This design was run with modified .lib files in place of the original ASAP7 PDK's. Gate delays, capacitances and power were changed (see the excerpt below), so these are not the results of the original ASAP7. The PDK's .lef, .gds and wire RC files are unchanged.

--- config.mk ---
export PLATFORM = asap7
export DESIGN_NAME = mpc_sample_launch
export DESIGN_NICKNAME = d
export VERILOG_FILES = /design/src/rtl/mpc_pkg.sv /design/src/rtl/mpc_period_timer.sv /design/src/rtl/mpc_sample_launch.sv
export SDC_FILE = /design/constraint.sdc
export NUM_CORES = 1
export LEC_CHECK = 0
export BUFFER_PORTS_ARGS = -buffer_cell BUFx4_ASAP7_75t_R
export CAP_MARGIN = 5
export CORE_MARGIN = 1
export CORE_UTILIZATION = 30
export CORNER = TC
export CTS_CLUSTER_SIZE = 40
export DETAILED_ROUTE_END_ITERATION = 12
export PLACE_DENSITY = 0.55
export SLEW_MARGIN = 20
export SYNTH_ARGS = -nofsm -noshare
export SYNTH_HDL_FRONTEND = slang
export SYNTH_SLANG_ARGS = --single-unit
export TC_NLDM_LIB_FILES = /design/modified/asap7sc7p5t_AO_RVT_TT_nldm_211120.lib /design/modified/asap7sc7p5t_INVBUF_RVT_TT_nldm_220122.lib /design/modified/asap7sc7p5t_OA_RVT_TT_nldm_211120.lib /design/modified/asap7sc7p5t_SIMPLE_RVT_TT_nldm_211120.lib /design/modified/asap7sc7p5t_SEQ_RVT_TT_nldm_220123.lib
--- constraint.sdc ---
# times in ps, capacitances in fF
create_clock -name clk_1 -period 230 [get_ports clk_1]
set_input_delay 23 -clock clk_1 [delete_from_list [all_inputs] [get_ports clk_1]]
set_output_delay 23 -clock clk_1 [all_outputs]
set_load 10 [all_outputs]
--- src/rtl/mpc_pkg.sv ---
// Shared types for the MPC sample/launch sequencer: FSM state encoding,
// default word width, and the symmetric actuation clamp.
package mpc_pkg;

  localparam int DATA_W_DEFAULT = 21;
  localparam int SAT_W          = 64;

  typedef enum logic [1:0] {
    IDLE  = 2'd0,
    START = 2'd1,
    WAIT  = 2'd2,
    EMIT  = 2'd3
  } state_t;

  // Callers sign-extend into SAT_W bits, so the comparisons against +/-lim
  // cannot overflow for any DATA_W up to 63.
  function automatic logic signed [SAT_W-1:0] saturate(
    input logic signed [SAT_W-1:0] v,
    input logic signed [SAT_W-1:0] lim
  );
    logic signed [SAT_W-1:0] res;
    res = v;
    if (v > lim) begin
      res = lim;
    end else if (v < -lim) begin
      res = -lim;
    end
    return res;
  endfunction

endpackage

--- src/rtl/mpc_period_timer.sv ---
// Control-period timebase: free-running 0..PERIOD-1 counter, advancing only on ce_1.
// tick is combinational (last count and ce_1 high); no backpressure, never stalls.
module mpc_period_timer
  import mpc_pkg::*;
#(
  parameter int PERIOD = 1000
) (
  input  logic clk_1,
  input  logic rst_1,
  input  logic ce_1,
  output logic tick
);

  localparam int CNT_W = (PERIOD > 1) ? $clog2(PERIOD) : 1;
  localparam logic [CNT_W-1:0] CNT_LAST = CNT_W'(PERIOD - 1);

  logic [CNT_W-1:0] cnt_q;
  logic [CNT_W-1:0] cnt_d;
  logic             at_last;

  always_comb begin
    at_last = (cnt_q == CNT_LAST);
    cnt_d   = cnt_q;
    if (ce_1) begin
      cnt_d = at_last ? '0 : cnt_q + 1'b1;
    end
  end

  assign tick = at_last & ce_1;

  always_ff @(posedge clk_1 or posedge rst_1) begin
    if (rst_1) begin
      cnt_q <= '0;
    end else begin
      cnt_q <= cnt_d;
    end
  end

endmodule

--- src/rtl/mpc_sample_launch.sv ---
// Periodic sampler and solver launcher; tick->start 1 cycle, done->u_valid 1 cycle (ce_1 cycles).
// No backpressure: ticks arriving while busy are dropped and counted. Option: MPC_LAUNCH_TIMEOUT_EN.
module mpc_sample_launch
  import mpc_pkg::*;
#(
  parameter int                        DATA_W  = DATA_W_DEFAULT,
  parameter int                        PERIOD  = 1000,
  parameter logic signed [DATA_W-1:0]  U_MAX   = 21'sd524287,
  parameter int                        TIMEOUT = 900
) (
  input  logic              clk_1,
  input  logic              rst_1,
  input  logic              ce_1,
  input  logic [DATA_W-1:0] meas0_in,
  input  logic [DATA_W-1:0] meas1_in,
  output logic [DATA_W-1:0] x0_out,
  output logic [DATA_W-1:0] x1_out,
  output logic              solver_start,
  input  logic              solver_done,
  input  logic [DATA_W-1:0] u_in,
  output logic [DATA_W-1:0] u_out,
  output logic              u_valid,
  output logic [7:0]        miss_cnt
`ifdef MPC_LAUNCH_TIMEOUT_EN
  ,
  output logic              overrun
`endif
);

  if (PERIOD < 8) begin : g_bad_period
    $error("mpc_sample_launch: PERIOD must be at least 8");
  end
  if (U_MAX <= 0) begin : g_bad_umax
    $error("mpc_sample_launch: U_MAX must be positive");
  end
  if (TIMEOUT < 1 || TIMEOUT >= PERIOD - 3) begin : g_bad_timeout
    $error("mpc_sample_launch: TIMEOUT must be in 1..PERIOD-4");
  end

  logic tick;

  mpc_period_timer #(
    .PERIOD(PERIOD)
  ) u_timer (
    .clk_1(clk_1),
    .rst_1(rst_1),
    .ce_1 (ce_1),
    .tick (tick)
  );

  state_t            state_q, state_d;
  logic [DATA_W-1:0] x0_q, x0_d;
  logic [DATA_W-1:0] x1_q, x1_d;
  logic [DATA_W-1:0] u_q, u_d;
  logic [7:0]        miss_q, miss_d;
  logic [DATA_W-1:0] u_sat;

`ifdef MPC_LAUNCH_TIMEOUT_EN
  localparam int WAIT_W = $clog2(TIMEOUT + 1);
  localparam logic [WAIT_W-1:0] WAIT_LAST = WAIT_W'(TIMEOUT - 1);

  logic [WAIT_W-1:0] wait_q, wait_d;
  logic              ovr_q, ovr_d;
`endif

  assign u_sat = DATA_W'(saturate(SAT_W'($signed(u_in)), SAT_W'(U_MAX)));

  always_comb begin
    state_d = state_q;
    x0_d    = x0_q;
    x1_d    = x1_q;
    u_d     = u_q;
    miss_d  = miss_q;
`ifdef MPC_LAUNCH_TIMEOUT_EN
    wait_d  = wait_q;
    ovr_d   = ovr_q;
`endif
    if (ce_1) begin
      // Any tick that finds the sequencer busy is lost; the count sticks at 255.
      if (tick && (state_q != IDLE) && (miss_q != 8'hFF)) begin
        miss_d = miss_q + 8'd1;
      end
      case (state_q)
        IDLE: begin
          if (tick) begin
            x0_d    = meas0_in;
            x1_d    = meas1_in;
            state_d = START;
          end
        end
        START: begin
          state_d = WAIT;
`ifdef MPC_LAUNCH_TIMEOUT_EN
          wait_d  = '0;
`endif
        end
        WAIT: begin
          if (solver_done) begin
            u_d     = u_sat;
            state_d = EMIT;
          end
`ifdef MPC_LAUNCH_TIMEOUT_EN
          else if (wait_q == WAIT_LAST) begin
            // Give up on the solver but still strobe, re-presenting the last actuation.
            ovr_d   = 1'b1;
            state_d = EMIT;
          end else begin
            wait_d  = wait_q + 1'b1;
          end
`endif
        end
        EMIT: begin
          state_d = IDLE;
        end
        default: begin
          state_d = IDLE;
        end
      endcase
    end
  end

  always_ff @(posedge clk_1 or posedge rst_1) begin
    if (rst_1) begin
      state_q <= IDLE;
      x0_q    <= '0;
      x1_q    <= '0;
      u_q     <= '0;
      miss_q  <= '0;
`ifdef MPC_LAUNCH_TIMEOUT_EN
      wait_q  <= '0;
      ovr_q   <= 1'b0;
`endif
    end else begin
      state_q <= state_d;
      x0_q    <= x0_d;
      x1_q    <= x1_d;
      u_q     <= u_d;
      miss_q  <= miss_d;
`ifdef MPC_LAUNCH_TIMEOUT_EN
      wait_q  <= wait_d;
      ovr_q   <= ovr_d;
`endif
    end
  end

  assign solver_start = (state_q == START) & ce_1;
  assign u_valid      = (state_q == EMIT) & ce_1;
  assign x0_out       = x0_q;
  assign x1_out       = x1_q;
  assign u_out        = u_q;
  assign miss_cnt     = miss_q;
`ifdef MPC_LAUNCH_TIMEOUT_EN
  assign overrun      = ovr_q;
`endif

endmodule
--- asap7_excerpts/config.mk ---
# Excerpt of asap7/config.mk
# The design's config.mk overrides what is set with ?=.
export DONT_USE_CELLS          = *x1p*_ASAP7* *xp*_ASAP7*
export DONT_USE_CELLS          += SDF* ICG*
export PLACE_DENSITY ?= 0.60
export MIN_ROUTING_LAYER       ?= M2
export MIN_CLK_ROUTING_LAYER   ?= M4
export MAX_ROUTING_LAYER       ?= M7
--- asap7_excerpts/tech.lef ---
# Excerpt of asap7/lef/asap7_tech_1x_201209.lef
LAYER M1
  TYPE ROUTING ;
  DIRECTION VERTICAL ;
  PITCH 0.036 ;
  WIDTH 0.018 ;
END M1
LAYER M2
  TYPE ROUTING ;
  DIRECTION HORIZONTAL ;
  WIDTH 0.018 ;
  PITCH 0.045 0.036 ;
END M2
LAYER M3
  TYPE ROUTING ;
  DIRECTION VERTICAL ;
  PITCH 0.036 ;
  WIDTH 0.018 ;
END M3
LAYER M4
  TYPE ROUTING ;
  DIRECTION HORIZONTAL ;
  PITCH 0.048 ;
  WIDTH 0.024 ;
END M4
LAYER M5
  TYPE ROUTING ;
  DIRECTION VERTICAL ;
  PITCH 0.048 ;
  WIDTH 0.024 ;
END M5
LAYER M6
  TYPE ROUTING ;
  DIRECTION HORIZONTAL ;
  PITCH 0.064 ;
  WIDTH 0.032 ;
END M6
LAYER M7
  TYPE ROUTING ;
  DIRECTION VERTICAL ;
  PITCH 0.064 ;
  WIDTH 0.032 ;
  TYPE ROUTING ;
  DIRECTION VERTICAL ;
END M7
# Excerpt of asap7/lef/asap7sc7p5t_28_R_1x_220121a.lef
SITE asap7sc7p5t
  CLASS CORE ;
  SIZE 0.054 BY 0.270 ;
END asap7sc7p5t
--- asap7_excerpts/setRC.tcl ---
# Excerpt of asap7/setRC.tcl
# Resistance in kohm and capacitance in fF, per um of wire. Final timing uses extracted values instead.
set_layer_rc -layer M2 -resistance 4.62311E-02 -capacitance 1.84542E-01
set_layer_rc -layer M3 -resistance 3.63251E-02 -capacitance 1.53955E-01
set_layer_rc -layer M4 -resistance 2.03083E-02 -capacitance 1.89434E-01
set_layer_rc -layer M5 -resistance 1.93005E-02 -capacitance 1.71593E-01
set_layer_rc -layer M6 -resistance 1.18619E-02 -capacitance 1.76146E-01
set_layer_rc -layer M7 -resistance 1.25311E-02 -capacitance 1.47030E-01
set_wire_rc -signal -resistance 3.23151E-02 -capacitance 1.73323E-01
set_wire_rc -clock -resistance 5.13971E-02 -capacitance 1.44549E-01
--- asap7_excerpts/modified/cells.lib ---
/* modified .lib: these are not the original PDK's values */
/* An excerpt, not the whole library; the values are the modified ones that the flow read. Cells:
   for some kinds of gate, the type with the most instances after synthesis (run 1). Some cells of
   the worst setup path after layout (run 1) are included. Delay tables are given for some arcs of
   that path, cut to the rows and columns near its slews and loads. Of an arc's conditions, only
   those that set its delay on the path are kept. Further tables are examples, with their first few
   index points only. Units and nominal conditions, the same in each file, are given once.
   Everything else is left out. */
/* /design/modified/asap7sc7p5t_AO_RVT_TT_nldm_211120.lib (modified) */
library (asap7sc7p5t_AO_RVT_TT_nldm_211120) {
  delay_model : table_lookup;
  capacitive_load_unit (1,ff);
  leakage_power_unit : "1pW";
  time_unit : "1ps";
  voltage_unit : "1V";
  input_threshold_pct_fall : 50;
  input_threshold_pct_rise : 50;
  nom_voltage : 0.7;
  output_threshold_pct_fall : 50;
  output_threshold_pct_rise : 50;
  slew_lower_threshold_pct_fall : 10;
  slew_lower_threshold_pct_rise : 10;
  slew_upper_threshold_pct_fall : 90;
  slew_upper_threshold_pct_rise : 90;
  lu_table_template (delay_template_7x7_x1) {
    variable_1 : input_net_transition;
    variable_2 : total_output_net_capacitance;
  }
  power_lut_template (power_template_7x7_x1) {
    variable_1 : input_transition_time;
    variable_2 : total_output_net_capacitance;
  }
  cell (AO21x1_ASAP7_75t_R) {
    area : 0.08748;
    leakage_power () {
      value : 57.0265;
    }
    pin (Y) {
      direction : output;
      function : "(A1 * A2) + (B)";
      timing () {
        related_pin : "A1";
        timing_sense : positive_unate;
        timing_type : combinational;
        cell_rise (delay_template_7x7_x1) {
          index_1 ("5, 10, 20");
          index_2 ("0.72, 1.44, 2.88");
          values ( \
            "14.4725, 17.3131, 22.4747", \
            "15.4342, 18.2734, 23.4303", \
            "17.2006, 20.0428, 25.2102" \
          );
        }
      }
      internal_power () {
        related_pin : "B";
        when : "(!A1 * !A2)";
        rise_power (power_template_7x7_x1) {
          index_1 ("5, 10");
          index_2 ("0.72, 1.44, 2.88");
          values ( \
            "0.0929862, 0.0967159, 0.0997694", \
            "0.089159, 0.092678, 0.0958438" \
          );
        }
      }
    }
    pin (A1) {
      direction : input;
      capacitance : 0.683911;
    }
    pin (A2) {
      direction : input;
      capacitance : 0.701125;
    }
    pin (B) {
      direction : input;
      capacitance : 0.702007;
    }
  }
}
/* /design/modified/asap7sc7p5t_INVBUF_RVT_TT_nldm_220122.lib (modified) */
library (asap7sc7p5t_INVBUF_RVT_TT_nldm_211120) {
  lu_table_template (delay_template_7x7_x1) {
    variable_1 : input_net_transition;
    variable_2 : total_output_net_capacitance;
  }
  cell (BUFx2_ASAP7_75t_R) {
    area : 0.0729;
    leakage_power () {
      value : 64.1202;
    }
    pin (Y) {
      direction : output;
      function : "A";
      timing () {
        related_pin : "A";
        timing_sense : positive_unate;
        timing_type : combinational;
        cell_rise (delay_template_7x7_x1) {
          index_1 ("5, 10");
          index_2 ("1.44, 2.88, 5.76");
          values ( \
            "10.4549, 12.5018, 16.1903", \
            "11.5523, 13.5562, 17.3123" \
          );
        }
      }
    }
    pin (A) {
      direction : input;
      capacitance : 0.662506;
    }
  }
  cell (INVx1_ASAP7_75t_R) {
    area : 0.04374;
    leakage_power () {
      value : 33.7648;
    }
    pin (Y) {
      direction : output;
      function : "!A";
      timing () {
        related_pin : "A";
        timing_sense : negative_unate;
        timing_type : combinational;
        cell_rise (delay_template_7x7_x1) {
          index_1 ("5, 10, 20");
          index_2 ("0.72, 1.44, 2.88");
          values ( \
            "5.80201, 8.26665, 13.0834", \
            "7.30746, 9.75736, 14.5428", \
            "9.73829, 12.8256, 17.7783" \
          );
        }
      }
    }
    pin (A) {
      direction : input;
      capacitance : 0.781109;
    }
  }
}
/* /design/modified/asap7sc7p5t_OA_RVT_TT_nldm_211120.lib (modified) */
library (asap7sc7p5t_OA_RVT_TT_nldm_211120) {
  lu_table_template (delay_template_7x7_x1) {
    variable_1 : input_net_transition;
    variable_2 : total_output_net_capacitance;
  }
  power_lut_template (power_template_7x7_x1) {
    variable_1 : input_transition_time;
    variable_2 : total_output_net_capacitance;
  }
  cell (OA21x2_ASAP7_75t_R) {
    area : 0.10206;
    leakage_power () {
      value : 115.584;
    }
    pin (Y) {
      direction : output;
      function : "(A1 * B) + (A2 * B)";
      timing () {
        related_pin : "A1";
        timing_sense : positive_unate;
        timing_type : combinational;
        cell_rise (delay_template_7x7_x1) {
          index_1 ("5, 10");
          index_2 ("1.44, 2.88, 5.76");
          values ( \
            "16.1969, 19.0288, 23.944", \
            "17.3647, 20.1947, 25.1038" \
          );
        }
      }
      internal_power () {
        related_pin : "B";
        when : "(!A1 * A2)";
        rise_power (power_template_7x7_x1) {
          index_1 ("5, 10, 20");
          index_2 ("1.44, 2.88");
          values ( \
            "0.152752, 0.160134", \
            "0.149496, 0.156655", \
            "0.145816, 0.14913" \
          );
        }
      }
    }
    pin (A1) {
      direction : input;
      capacitance : 0.787651;
    }
    pin (A2) {
      direction : input;
      capacitance : 0.830545;
    }
    pin (B) {
      direction : input;
      capacitance : 0.813169;
    }
  }
}
/* /design/modified/asap7sc7p5t_SIMPLE_RVT_TT_nldm_211120.lib (modified) */
library (asap7sc7p5t_SIMPLE_RVT_TT_nldm_211120) {
  lu_table_template (delay_template_7x7_x1) {
    variable_1 : input_net_transition;
    variable_2 : total_output_net_capacitance;
  }
  cell (AND2x2_ASAP7_75t_R) {
    area : 0.08748;
    leakage_power () {
      value : 137.803;
    }
    pin (Y) {
      direction : output;
      function : "(A * B)";
    }
    pin (A) {
      direction : input;
      capacitance : 0.628324;
    }
    pin (B) {
      direction : input;
      capacitance : 0.684219;
    }
  }
  cell (AND4x1_ASAP7_75t_R) {
    area : 0.10206;
    pin (Y) {
      direction : output;
      function : "(A * B * C * D)";
      timing () {
        related_pin : "C";
        timing_sense : positive_unate;
        timing_type : combinational;
        cell_fall (delay_template_7x7_x1) {
          index_1 ("20, 40, 80");
          index_2 ("2.88, 5.76");
          values ( \
            "19.3393, 25.7824", \
            "23.2627, 29.73", \
            "28.5903, 35.0831" \
          );
        }
      }
    }
    pin (A) {
      direction : input;
      capacitance : 0.773006;
    }
    pin (B) {
      direction : input;
      capacitance : 0.718277;
    }
    pin (C) {
      direction : input;
      capacitance : 0.714095;
    }
    pin (D) {
      direction : input;
      capacitance : 0.738113;
    }
  }
  cell (MAJx2_ASAP7_75t_R) {
    area : 0.13122;
    leakage_power () {
      value : 94.3877;
    }
    pin (Y) {
      direction : output;
      function : "(A * B) + (A * C) + (B * C)";
      timing () {
        related_pin : "A";
        timing_sense : positive_unate;
        timing_type : combinational;
        cell_rise (delay_template_7x7_x1) {
          index_1 ("5, 10");
          index_2 ("1.44, 2.88, 5.76");
          values ( \
            "14.8284, 17.4597, 21.9273", \
            "15.8378, 18.4638, 22.9313" \
          );
        }
      }
    }
    pin (A) {
      direction : input;
      capacitance : 0.776903;
    }
    pin (B) {
      direction : input;
      capacitance : 1.46602;
    }
    pin (C) {
      direction : input;
      capacitance : 1.24671;
    }
  }
  cell (NAND2x1_ASAP7_75t_R) {
    area : 0.08748;
    leakage_power () {
      value : 86.6737;
    }
    pin (Y) {
      direction : output;
      function : "(!A) + (!B)";
      timing () {
        related_pin : "A";
        timing_sense : negative_unate;
        timing_type : combinational;
        cell_rise (delay_template_7x7_x1) {
          index_1 ("5, 10, 20");
          index_2 ("0.72, 1.44, 2.88");
          values ( \
            "7.05643, 9.07208, 13.0035", \
            "8.2229, 10.3047, 14.223", \
            "10.7105, 12.7531, 16.7199" \
          );
        }
      }
    }
    pin (A) {
      direction : input;
      capacitance : 1.109;
    }
    pin (B) {
      direction : input;
      capacitance : 1.10917;
    }
  }
  cell (NOR2x1_ASAP7_75t_R) {
    area : 0.08748;
    leakage_power () {
      value : 68.1121;
    }
    pin (Y) {
      direction : output;
      function : "(!A * !B)";
      timing () {
        related_pin : "A";
        timing_sense : negative_unate;
        timing_type : combinational;
        cell_rise (delay_template_7x7_x1) {
          index_1 ("5, 10, 20");
          index_2 ("0.72, 1.44, 2.88");
          values ( \
            "5.60268, 7.29635, 10.6329", \
            "6.51035, 8.2174, 11.5713", \
            "7.95149, 9.85099, 13.2229" \
          );
        }
      }
    }
    pin (A) {
      direction : input;
      capacitance : 1.42193;
    }
    pin (B) {
      direction : input;
      capacitance : 1.4444;
    }
  }
  cell (OR4x1_ASAP7_75t_R) {
    area : 0.10206;
    leakage_power () {
      value : 40.8604;
    }
    pin (Y) {
      direction : output;
      function : "(A) + (B) + (C) + (D)";
      timing () {
        related_pin : "D";
        timing_sense : positive_unate;
        timing_type : combinational;
        cell_fall (delay_template_7x7_x1) {
          index_1 ("20, 40, 80");
          index_2 ("2.88, 5.76");
          values ( \
            "41.1847, 50.2419", \
            "43.9456, 53", \
            "48.2788, 57.4811" \
          );
        }
      }
    }
    pin (A) {
      direction : input;
      capacitance : 0.584252;
    }
    pin (B) {
      direction : input;
      capacitance : 0.540818;
    }
    pin (C) {
      direction : input;
      capacitance : 0.536821;
    }
    pin (D) {
      direction : input;
      capacitance : 0.555887;
    }
  }
  cell (OR5x1_ASAP7_75t_R) {
    area : 0.11664;
    pin (Y) {
      direction : output;
      function : "(A) + (B) + (C) + (D) + (E)";
      timing () {
        related_pin : "B";
        timing_sense : positive_unate;
        timing_type : combinational;
        cell_fall (delay_template_7x7_x1) {
          index_1 ("10, 20, 40");
          index_2 ("2.88, 5.76");
          values ( \
            "43.5654, 53.3092", \
            "45.3156, 55.0504", \
            "48.8576, 58.5881" \
          );
        }
      }
    }
    pin (A) {
      direction : input;
      capacitance : 0.506328;
    }
    pin (B) {
      direction : input;
      capacitance : 0.460274;
    }
    pin (C) {
      direction : input;
      capacitance : 0.458646;
    }
    pin (D) {
      direction : input;
      capacitance : 0.459263;
    }
    pin (E) {
      direction : input;
      capacitance : 0.495825;
    }
  }
  cell (TIEHIx1_ASAP7_75t_R) {
    area : 0.04374;
    leakage_power () {
      value : 0.552405;
    }
    pin (H) {
      direction : output;
      function : "1";
    }
  }
  cell (XNOR2x2_ASAP7_75t_R) {
    area : 0.16038;
    leakage_power () {
      value : 130.095;
    }
    pin (Y) {
      direction : output;
      function : "(A * B) + (!A * !B)";
      timing () {
        related_pin : "B";
        timing_sense : negative_unate;
        timing_type : combinational;
        when : "!A";
        cell_rise (delay_template_7x7_x1) {
          index_1 ("10, 20, 40");
          index_2 ("1.44, 2.88, 5.76");
          values ( \
            "16.3556, 18.1598, 21.4641", \
            "17.9972, 19.8151, 23.1202", \
            "20.7179, 22.5342, 25.8379" \
          );
        }
      }
    }
    pin (A) {
      direction : input;
      capacitance : 1.00183;
    }
    pin (B) {
      direction : input;
      capacitance : 0.968558;
    }
  }
}
/* /design/modified/asap7sc7p5t_SEQ_RVT_TT_nldm_220123.lib (modified) */
library (asap7sc7p5t_SEQ_RVT_TT_nldm_220123) {
  lu_table_template (delay_template_7x7) {
    variable_1 : input_net_transition;
    variable_2 : total_output_net_capacitance;
  }
  power_lut_template (passive_power_template_7x1) {
    variable_1 : input_transition_time;
  }
  cell (DFFASRHQNx1_ASAP7_75t_R) {
    area : 0.37908;
    leakage_power () {
      value : 227.958;
    }
    pin (QN) {
      direction : output;
      function : "IQN";
      timing () {
        related_pin : "CLK";
        timing_sense : non_unate;
        timing_type : rising_edge;
        cell_fall (delay_template_7x7) {
          index_1 ("5, 10, 20");
          index_2 ("2.88, 5.76, 11.52");
          values ( \
            "41.0018, 49.1936, 62.3786", \
            "42.0567, 50.2484, 63.4363", \
            "44.1068, 52.3, 65.489" \
          );
        }
      }
    }
    pin (CLK) {
      direction : input;
      capacitance : 0.449012;
      internal_power () {
        when : "(!D * !RESETN * !SETN * !QN)";
        rise_power (passive_power_template_7x1) {
          index_1 ("5, 10, 20");
          values ( \
            "0.317747, 0.314289, 0.308481" \
          );
        }
      }
    }
    pin (D) {
      direction : input;
      capacitance : 0.544829;
    }
    pin (RESETN) {
      direction : input;
      capacitance : 0.717596;
    }
    pin (SETN) {
      direction : input;
      capacitance : 1.04707;
    }
    ff (IQN,IQNN) {
      clear : "!SETN";
      clocked_on : "CLK";
      next_state : "!D";
      preset : "!RESETN";
    }
  }
}
(results with the modified .lib)
# --- Cells and area after synthesis (run 1), for the excerpt's cell types ---
synth_cells_by_type:
  columns: ["cell_type", "count", "total_area_um2"]
  rows:
  - ["DFFASRHQNx1", 82, 31.085]
  - ["INVx1", 80, 3.499]
  - ["OA21x2", 50, 5.103]
  - ["AO21x1", 45, 3.937]
  - ["BUFx2", 28, 2.041]
  - ["OR4x1", 9, 0.919]
  - ["NOR2x1", 8, 0.700]
  - ["XNOR2x2", 6, 0.962]
  - ["AND2x2", 6, 0.525]
  - ["NAND2x1", 6, 0.525]
  - ["MAJx2", 3, 0.394]
  - ["OR5x1", 3, 0.350]
  - ["AND4x1", 3, 0.306]
  - ["TIEHIx1", 1, 0.044]
  - ["types not in the excerpt (14)", 74, 9.390]
  - ["all cells", 404, 59.778]

# --- Worst setup path after layout (run 1), arc by arc ---
# Loads are pin plus wire capacitance. Wire resistance can move a delay away from a plain table lookup.
layout_path_start:
  kind: "register -> register"
  launch_clock_arrival_ps: 39.6
layout_arcs:
  columns: ["cell_type", "pins", "edges", "wire_delay_in_ps", "input_transition_ps", "load_cap_fF", "arc_delay_ps"]
  rows:
  - ["DFFASRHQNx1", "CLK to QN", "rise to fall", 0.0, 17.4, 4.80, 48.8]
  - ["OR5x1", "B to Y", "fall to fall", 0.4, 32.8, 5.08, 54.8]
  - ["OR4x1", "D to Y", "fall to fall", 0.5, 39.8, 3.10, 44.4]
  - ["AND4x1", "C to Y", "fall to fall", 0.2, 25.7, 3.57, 21.8]
  - ["XNOR2x2", "B to Y", "fall to rise", 0.2, 19.5, 0.79, 17.1]
layout_capture:
  arrival_time_ps: 227.9
  t_required_ps: 258.8
  setup_slack_ps: 30.9

(results with the modified .lib)
==> results.toml, run 1 <==
[timing]
setup_tns_ps = 0
max_freq_ghz = 5.023
slew_viol_final = 0
slew_headroom_pct = 58.41
setup_violations = 0
grt_setup_unrepaired = "false"
worst_pin_slew_ps = 133.1
worst_slack_ps = 30.93
fin_skew_ps = 4.004
min_period_over_period_pct = 86.55
timing_hold_violations_final = 0
min_period_ps = 199.1

[floorplan]
start_util_pct = 30.92
fp.coreArea_um2 = 193.3
dieArea_um2 = 259.7
die-width_um = 16.12
num_rows = 51
ioPinCount = 140
die_h_um = 16.12

[synthesis]
async_flop_share_pct = 100.0
synth.ff_latch_count = 82
synth_warnings = 1
synth_commonest_cells = "DFFASRHQNx1 (82), INVx1 (80), OA21x2 (50)"
synth_top_area_share_pct = 52.00
post_synth_inst_count = 404
synth.area.top_cells = "DFFASRHQNx1 (52%), OA21x2 (8.5%), AO21x1 (6.6%), INVx1 (5.9%), AO221x2 (4.0%)"
synth-main-ff-cell = "DFFASRHQNx1"
avgSynthCellArea_um2 = 0.1480
synth.cell_area_um2 = 59.78
yosys.area.top_type = "DFFASRHQNx1"
synth.most_common_cell = "DFFASRHQNx1"
ys_seq_area_share_pct = 52.00
synth_cell_types = 28

[critical_path]
r2r_slack_ps = 31
critPathSlowestCell = "OR5x1"
path_cells = "OR5x1 > OR4x1 > AND4x1 > XNOR2x2"
max_stage_delay_ps = 55
worstSetupEndpointType = "register"
critPathKind = "reg2reg"
arrival_ps = 228
cp_max_fo = 5
worstPathRequired_ps = 259
startpoint_type = "register"

[placement]
dp_cells = 706
dp_hpwl_mm = 1.001
port_buffers = 139
place_ws_ps = 33.54
gp_congestion = 0.5483

[layout]
syn_to_final_growth_pct = 36.54
instances_no_fill = 726
diodes = 0
fillers = 986
fin_nets = 686
drive_above_1_share_pct = 44.55

[detailed_routing]
drt_iter0_drc = 104
route.m4.wl_um = 158
vias_per_cell = 6.358
finalWirelength_mm = 1.396
wire_per_inst_um = 1.923
ant_nets = 0
m3_length_um = 574
drt_pre_antenna_iters = 4
routedLengthm2_um = 607
vias = 4616
route.detailed.drc = 0

[power]
power.total_uw = 1873
peakVddDrop_mv = 6.109
p_per_area_nw_per_um2 = 22950
p_leak_uw = 0.04094

[cts]
cts.sinks = 82
clk_latency_ps = 41
cts_tree = "done"
cts_max_level = 3
postCtsSetupBuffers = 0
clock-root-buffer = "BUFx4"
clock_path_buffers = 2
cts_buffers = 9
cts_resized = 0
holdBufCountCts = 0
path_clk_slew_ps = 19

[global_routing]
grt_pass1_wl_mm = 2.193
grtUsageTotal_pct = 6.527
grt_remaining_overflow = 0
grt_max_degree = 83
first_global_vias = 4160

[run_status]
status = "complete, no violations"

[min_path]
hold_path_class = "in2reg"

[job]
max-cap-violations = 0
## final cells by class
type / count / area (µm²) / share of cell area (%)
Clock buffer: 11 / 1.560 / 1.911
Tap cell: 102 / 2.974 / 3.644
Timing Repair Buffer: 152 / 15.50 / 18.99
Tie cell: 82 / 3.587 / 4.394
Sequential cell: 82 / 31.08 / 38.09
Inverter: 80 / 3.514 / 4.305
Multi-Input combinational cell: 212 / 22.96 / 28.14
Clock inverter: 5 / 0.4374 / 0.5359
## where the power goes
part / leakage, µW / switching [µW] / internal, µW / total, µW
Clock: 0.00132 / 170 / 153 / 323
Combinational: 0.0292 / 535 / 350 / 885
Sequential: 0.0104 / 102 / 563 / 666
## state kept, by name, summed over array words and instances, names as in the netlist
| register | cells |
|---|---|
| u_out | 20 |
| state_q | 2 |
| x1_out | 21 |
| x0_out | 21 |
| miss_cnt | 8 |
| u_timer.cnt_q | 10 |
## kinds of logic after synthesis
family,after synthesis,share of synthesized area [%]
fa+ha+maj,3,0.6585
flops,82,52.00
buf+inv,109,9.512
other cells,1,0.07317
simple gates,64,10.54
xor+xnor,8,2.146
compound gates,137,25.07
## worst max-delay path, delay by kind of cell, from the launching register on
family / cells / cell delay (ps)
xor gates and xnor gates: 1 / 17
DFF: 1 / 49
and+or+nand+nor: 3 / 121
## per-layer routing
layer / global-route usage (%) / share of wire (%) / vias up
M7: 0 / 0 / -
M6: 0 / 0 / 0
M5: 2.241 / 4.1 / 0
M4: 2.730 / 11 / 61
M3: 10.67 / 41 / 307
M2: 16.84 / 43 / 2538
M1: - / - / 1710
## cells in the final DEF, fill, tap and decap left out, drive strengths merged
master	netlist	layout
AND2	6	6
AND3	6	6
AND4	4	4
AND5	4	4
AO21	45	45
AO221	15	15
AOI21	3	3
AOI221	1	1
BUF	29	163
DFFASRHQN	82	82
INV	80	85
MAJ	3	3
NAND2	6	6
NOR2	8	8
NOR3	4	4
OA21	50	50
OA211	17	17
OA31	3	3
OAI21	3	3
OR2	6	6
OR3	8	8
OR4	9	9
OR5	3	3
TIEHI	1	82
XNOR2	6	6
XOR2	2	2
## worst paths after layout
| check | depth (start not counted) | to | startpoint |
|---|---|---|---|
| worst min-delay path | 2 | x1_out[6] | meas1_in[6] |
| worst max register to register | 4 | miss_cnt[0] | miss_cnt[1] |
| max in group asynchronous | 3 | u_out[0] | rst_1 |
| worst min register to register | 1 | u_out[0] | u_out[0] |
| worst max-delay path | 4 | miss_cnt[0] | miss_cnt[1] |
| min in group asynchronous | 3 | x0_out[3] | rst_1 |
## through the flow
stage	util (%)	instance area, µm²	hold slack, ps
2_1_floorplan	-	63.32	31.81
3_3_place_gp	41.03	79.33	44.48
3_5_place_dp	41.03	79.33	44.58
4_1_cts	42.07	81.33	2.007
5_1_grt	42.22	81.62	0.08225
6_report	42.22	81.62	3.418
(Power assumes the default switching activity.)
==> run 2: changes to the inputs <==
PLACE_DENSITY = 0.57   (was 0.55)
SKIP_LAST_GASP = 1   (was not set)
(results with the modified .lib)
==> results.toml, run 2 (synthesis results as in run 1) <==
[run_status]
status = "complete, no violations"

[timing]
fin_skew_ps = 3.665
min_period_over_period_pct = 86.29
grt_setup_unrepaired = "false"
max_freq_ghz = 5.039
setup_violations = 0
timing_hold_violations_final = 0
setup_tns_ps = 0
slew_viol_final = 0
worst_pin_slew_ps = 128.5
min_period_ps = 198.5
slew_headroom_pct = 59.85

[placement]
port_buffers = 139
gp_congestion = 0.5450
dp_hpwl_mm = 1.055

[layout]
diodes = 0
syn_to_final_growth_pct = 35.41
regArea_um2 = 31.08
fillers = 961
fin_nets = 682
final_common_cell = "BUFx4"
drive_above_1_share_pct = 44.19
final_cell_mix = "BUFx4 (148), DFFASRHQNx1 (82), TIEHIx1 (82)"
multi_input_area_um2 = 22.96

[floorplan]
ioPinCount = 140
dieArea_um2 = 259.7
num_rows = 51
die_h_um = 16.12
die-width_um = 16.12
start_util_pct = 30.92
fp.coreArea_um2 = 193.3

[cts]
cts_buffers = 9
cts.sinks = 82
cts_max_level = 3
cts_tree = "done"
postCtsSetupBuffers = 0
clk_latency_ps = 40
clock_path_buffers = 2
cts_resized = 0
path_clk_slew_ps = 18
clock-root-buffer = "BUFx4"
holdBufCountCts = 0

[critical_path]
startpoint_type = "register"
worstSetupEndpointType = "register"
cp_max_fo = 6
cp-endpoint = "miss_cnt[4]"
path_cells = "OR3x1 > OR5x1 > OA31x2 > AOI21x1"
rr_worst_depth = 4
worstPathRequired_ps = 259
critPathSlowestCell = "OR5x1"
critPathKind = "reg2reg"
arrival_ps = 227
cp_top_family = "simple AND/OR/NAND/NOR gates"
r2r-start = "u_timer.cnt_q[0]"
crit_buf_inv = 0
max_stage_delay_ps = 58
regToRegEndpoint = "miss_cnt[4]"
cp.depth = 4
crit_path_start = "u_timer.cnt_q[0]"
r2r_slack_ps = 32

[power]
combPwrFrac_pct = 48.3
switching_share_pct = 43.57
switchingPower_uw = 798.1
p_seq_share_pct = 36.4
peakVddDrop_mv = 4.672
power.total_uw = 1832
p_per_area_nw_per_um2 = 22630
power.internal_uw = 1034
clkPwrFrac_pct = 15.3
p_leak_uw = 0.04039

[min_path]
hold_path_class = "in2reg"
hold_start = "meas1_in[6]"

[detailed_routing]
drt_iter0_drc = 143
vias_per_cell = 6.357
vias = 4590
ant_nets = 0
drt_pre_antenna_iters = 4
finalWirelength_mm = 1.422
wire_per_inst_um = 1.970
route.detailed.drc = 0

[global_routing]
first_global_vias = 4266
grt_remaining_overflow = 0
grtUsageTotal_pct = 6.740
grt_max_degree = 43
grt_pass1_wl_mm = 2.278

[job]
max-cap-violations = 0
run 2: cell count changes in the layout (fill, tap and decap cells not counted), sizes merged:
cell  delta
BUF      -5
INV      +1
run 2: how the worst min path moves through the flow:
stage                     slack, ps   endpoint  depth (start not counted)
final                             4  x1_out[6]                          2
after global routing            0.5  x1_out[0]                          2
after CTS                         3  x1_out[1]                          2
after detailed placement         44   u_out[0]                          1
after global placement           44   u_out[0]                          1
after floorplan                  32   u_out[0]                          2
run 2: worst reg2reg max path, stage by stage (launching register included):
cell and delay, ps:
DFFASRHQNx1 55, OR3x1 39, OR5x1 58, OA31x2 26, AOI21x1 11
run 2: area by class of cell:
type,instances,area share [%]
tie,82,4.431
inverter,80,4.341
tap,102,3.674
sequential,82,38.40
timing repair buffer,148,18.71
clock buffer,10,1.531
multi-input combinational,212,28.37
clock inverter,6,0.5403
run 2: power groups by stage:
stage	Combinational [µW]	Sequential, µW	Clock, µW
global route	916	674	298
finish	885	667	280
CTS	891	667	285
floorplan	722	641	0
global placement	885	675	0
detailed placement	890	675	0
run 2: stage by stage:
stage	setup WS (ps)	util [%]	hold slack (ps)	cells	cell area, µm²
6_report	31.54	41.87	3.923	722	80.95
5_1_grt	27.42	41.87	0.4858	722	80.95
4_1_cts	32.36	41.87	2.532	722	80.95
3_5_place_dp	30.85	41.00	43.53	706	79.27
3_3_place_gp	36.94	41.00	44.19	706	79.27
2_1_floorplan	25.84	-	31.81	485	63.32
run 2: per-layer routing:
layer / routed length, µm / GRT usage, % / vias to the layer above
M7: 0 / 0 / -
M6: 0 / 0 / 0
M5: 51 / 1.946 / 0
M4: 167 / 3.165 / 56
M3: 614 / 11.79 / 302
M2: 588 / 16.43 / 2530
M1: - / - / 1702
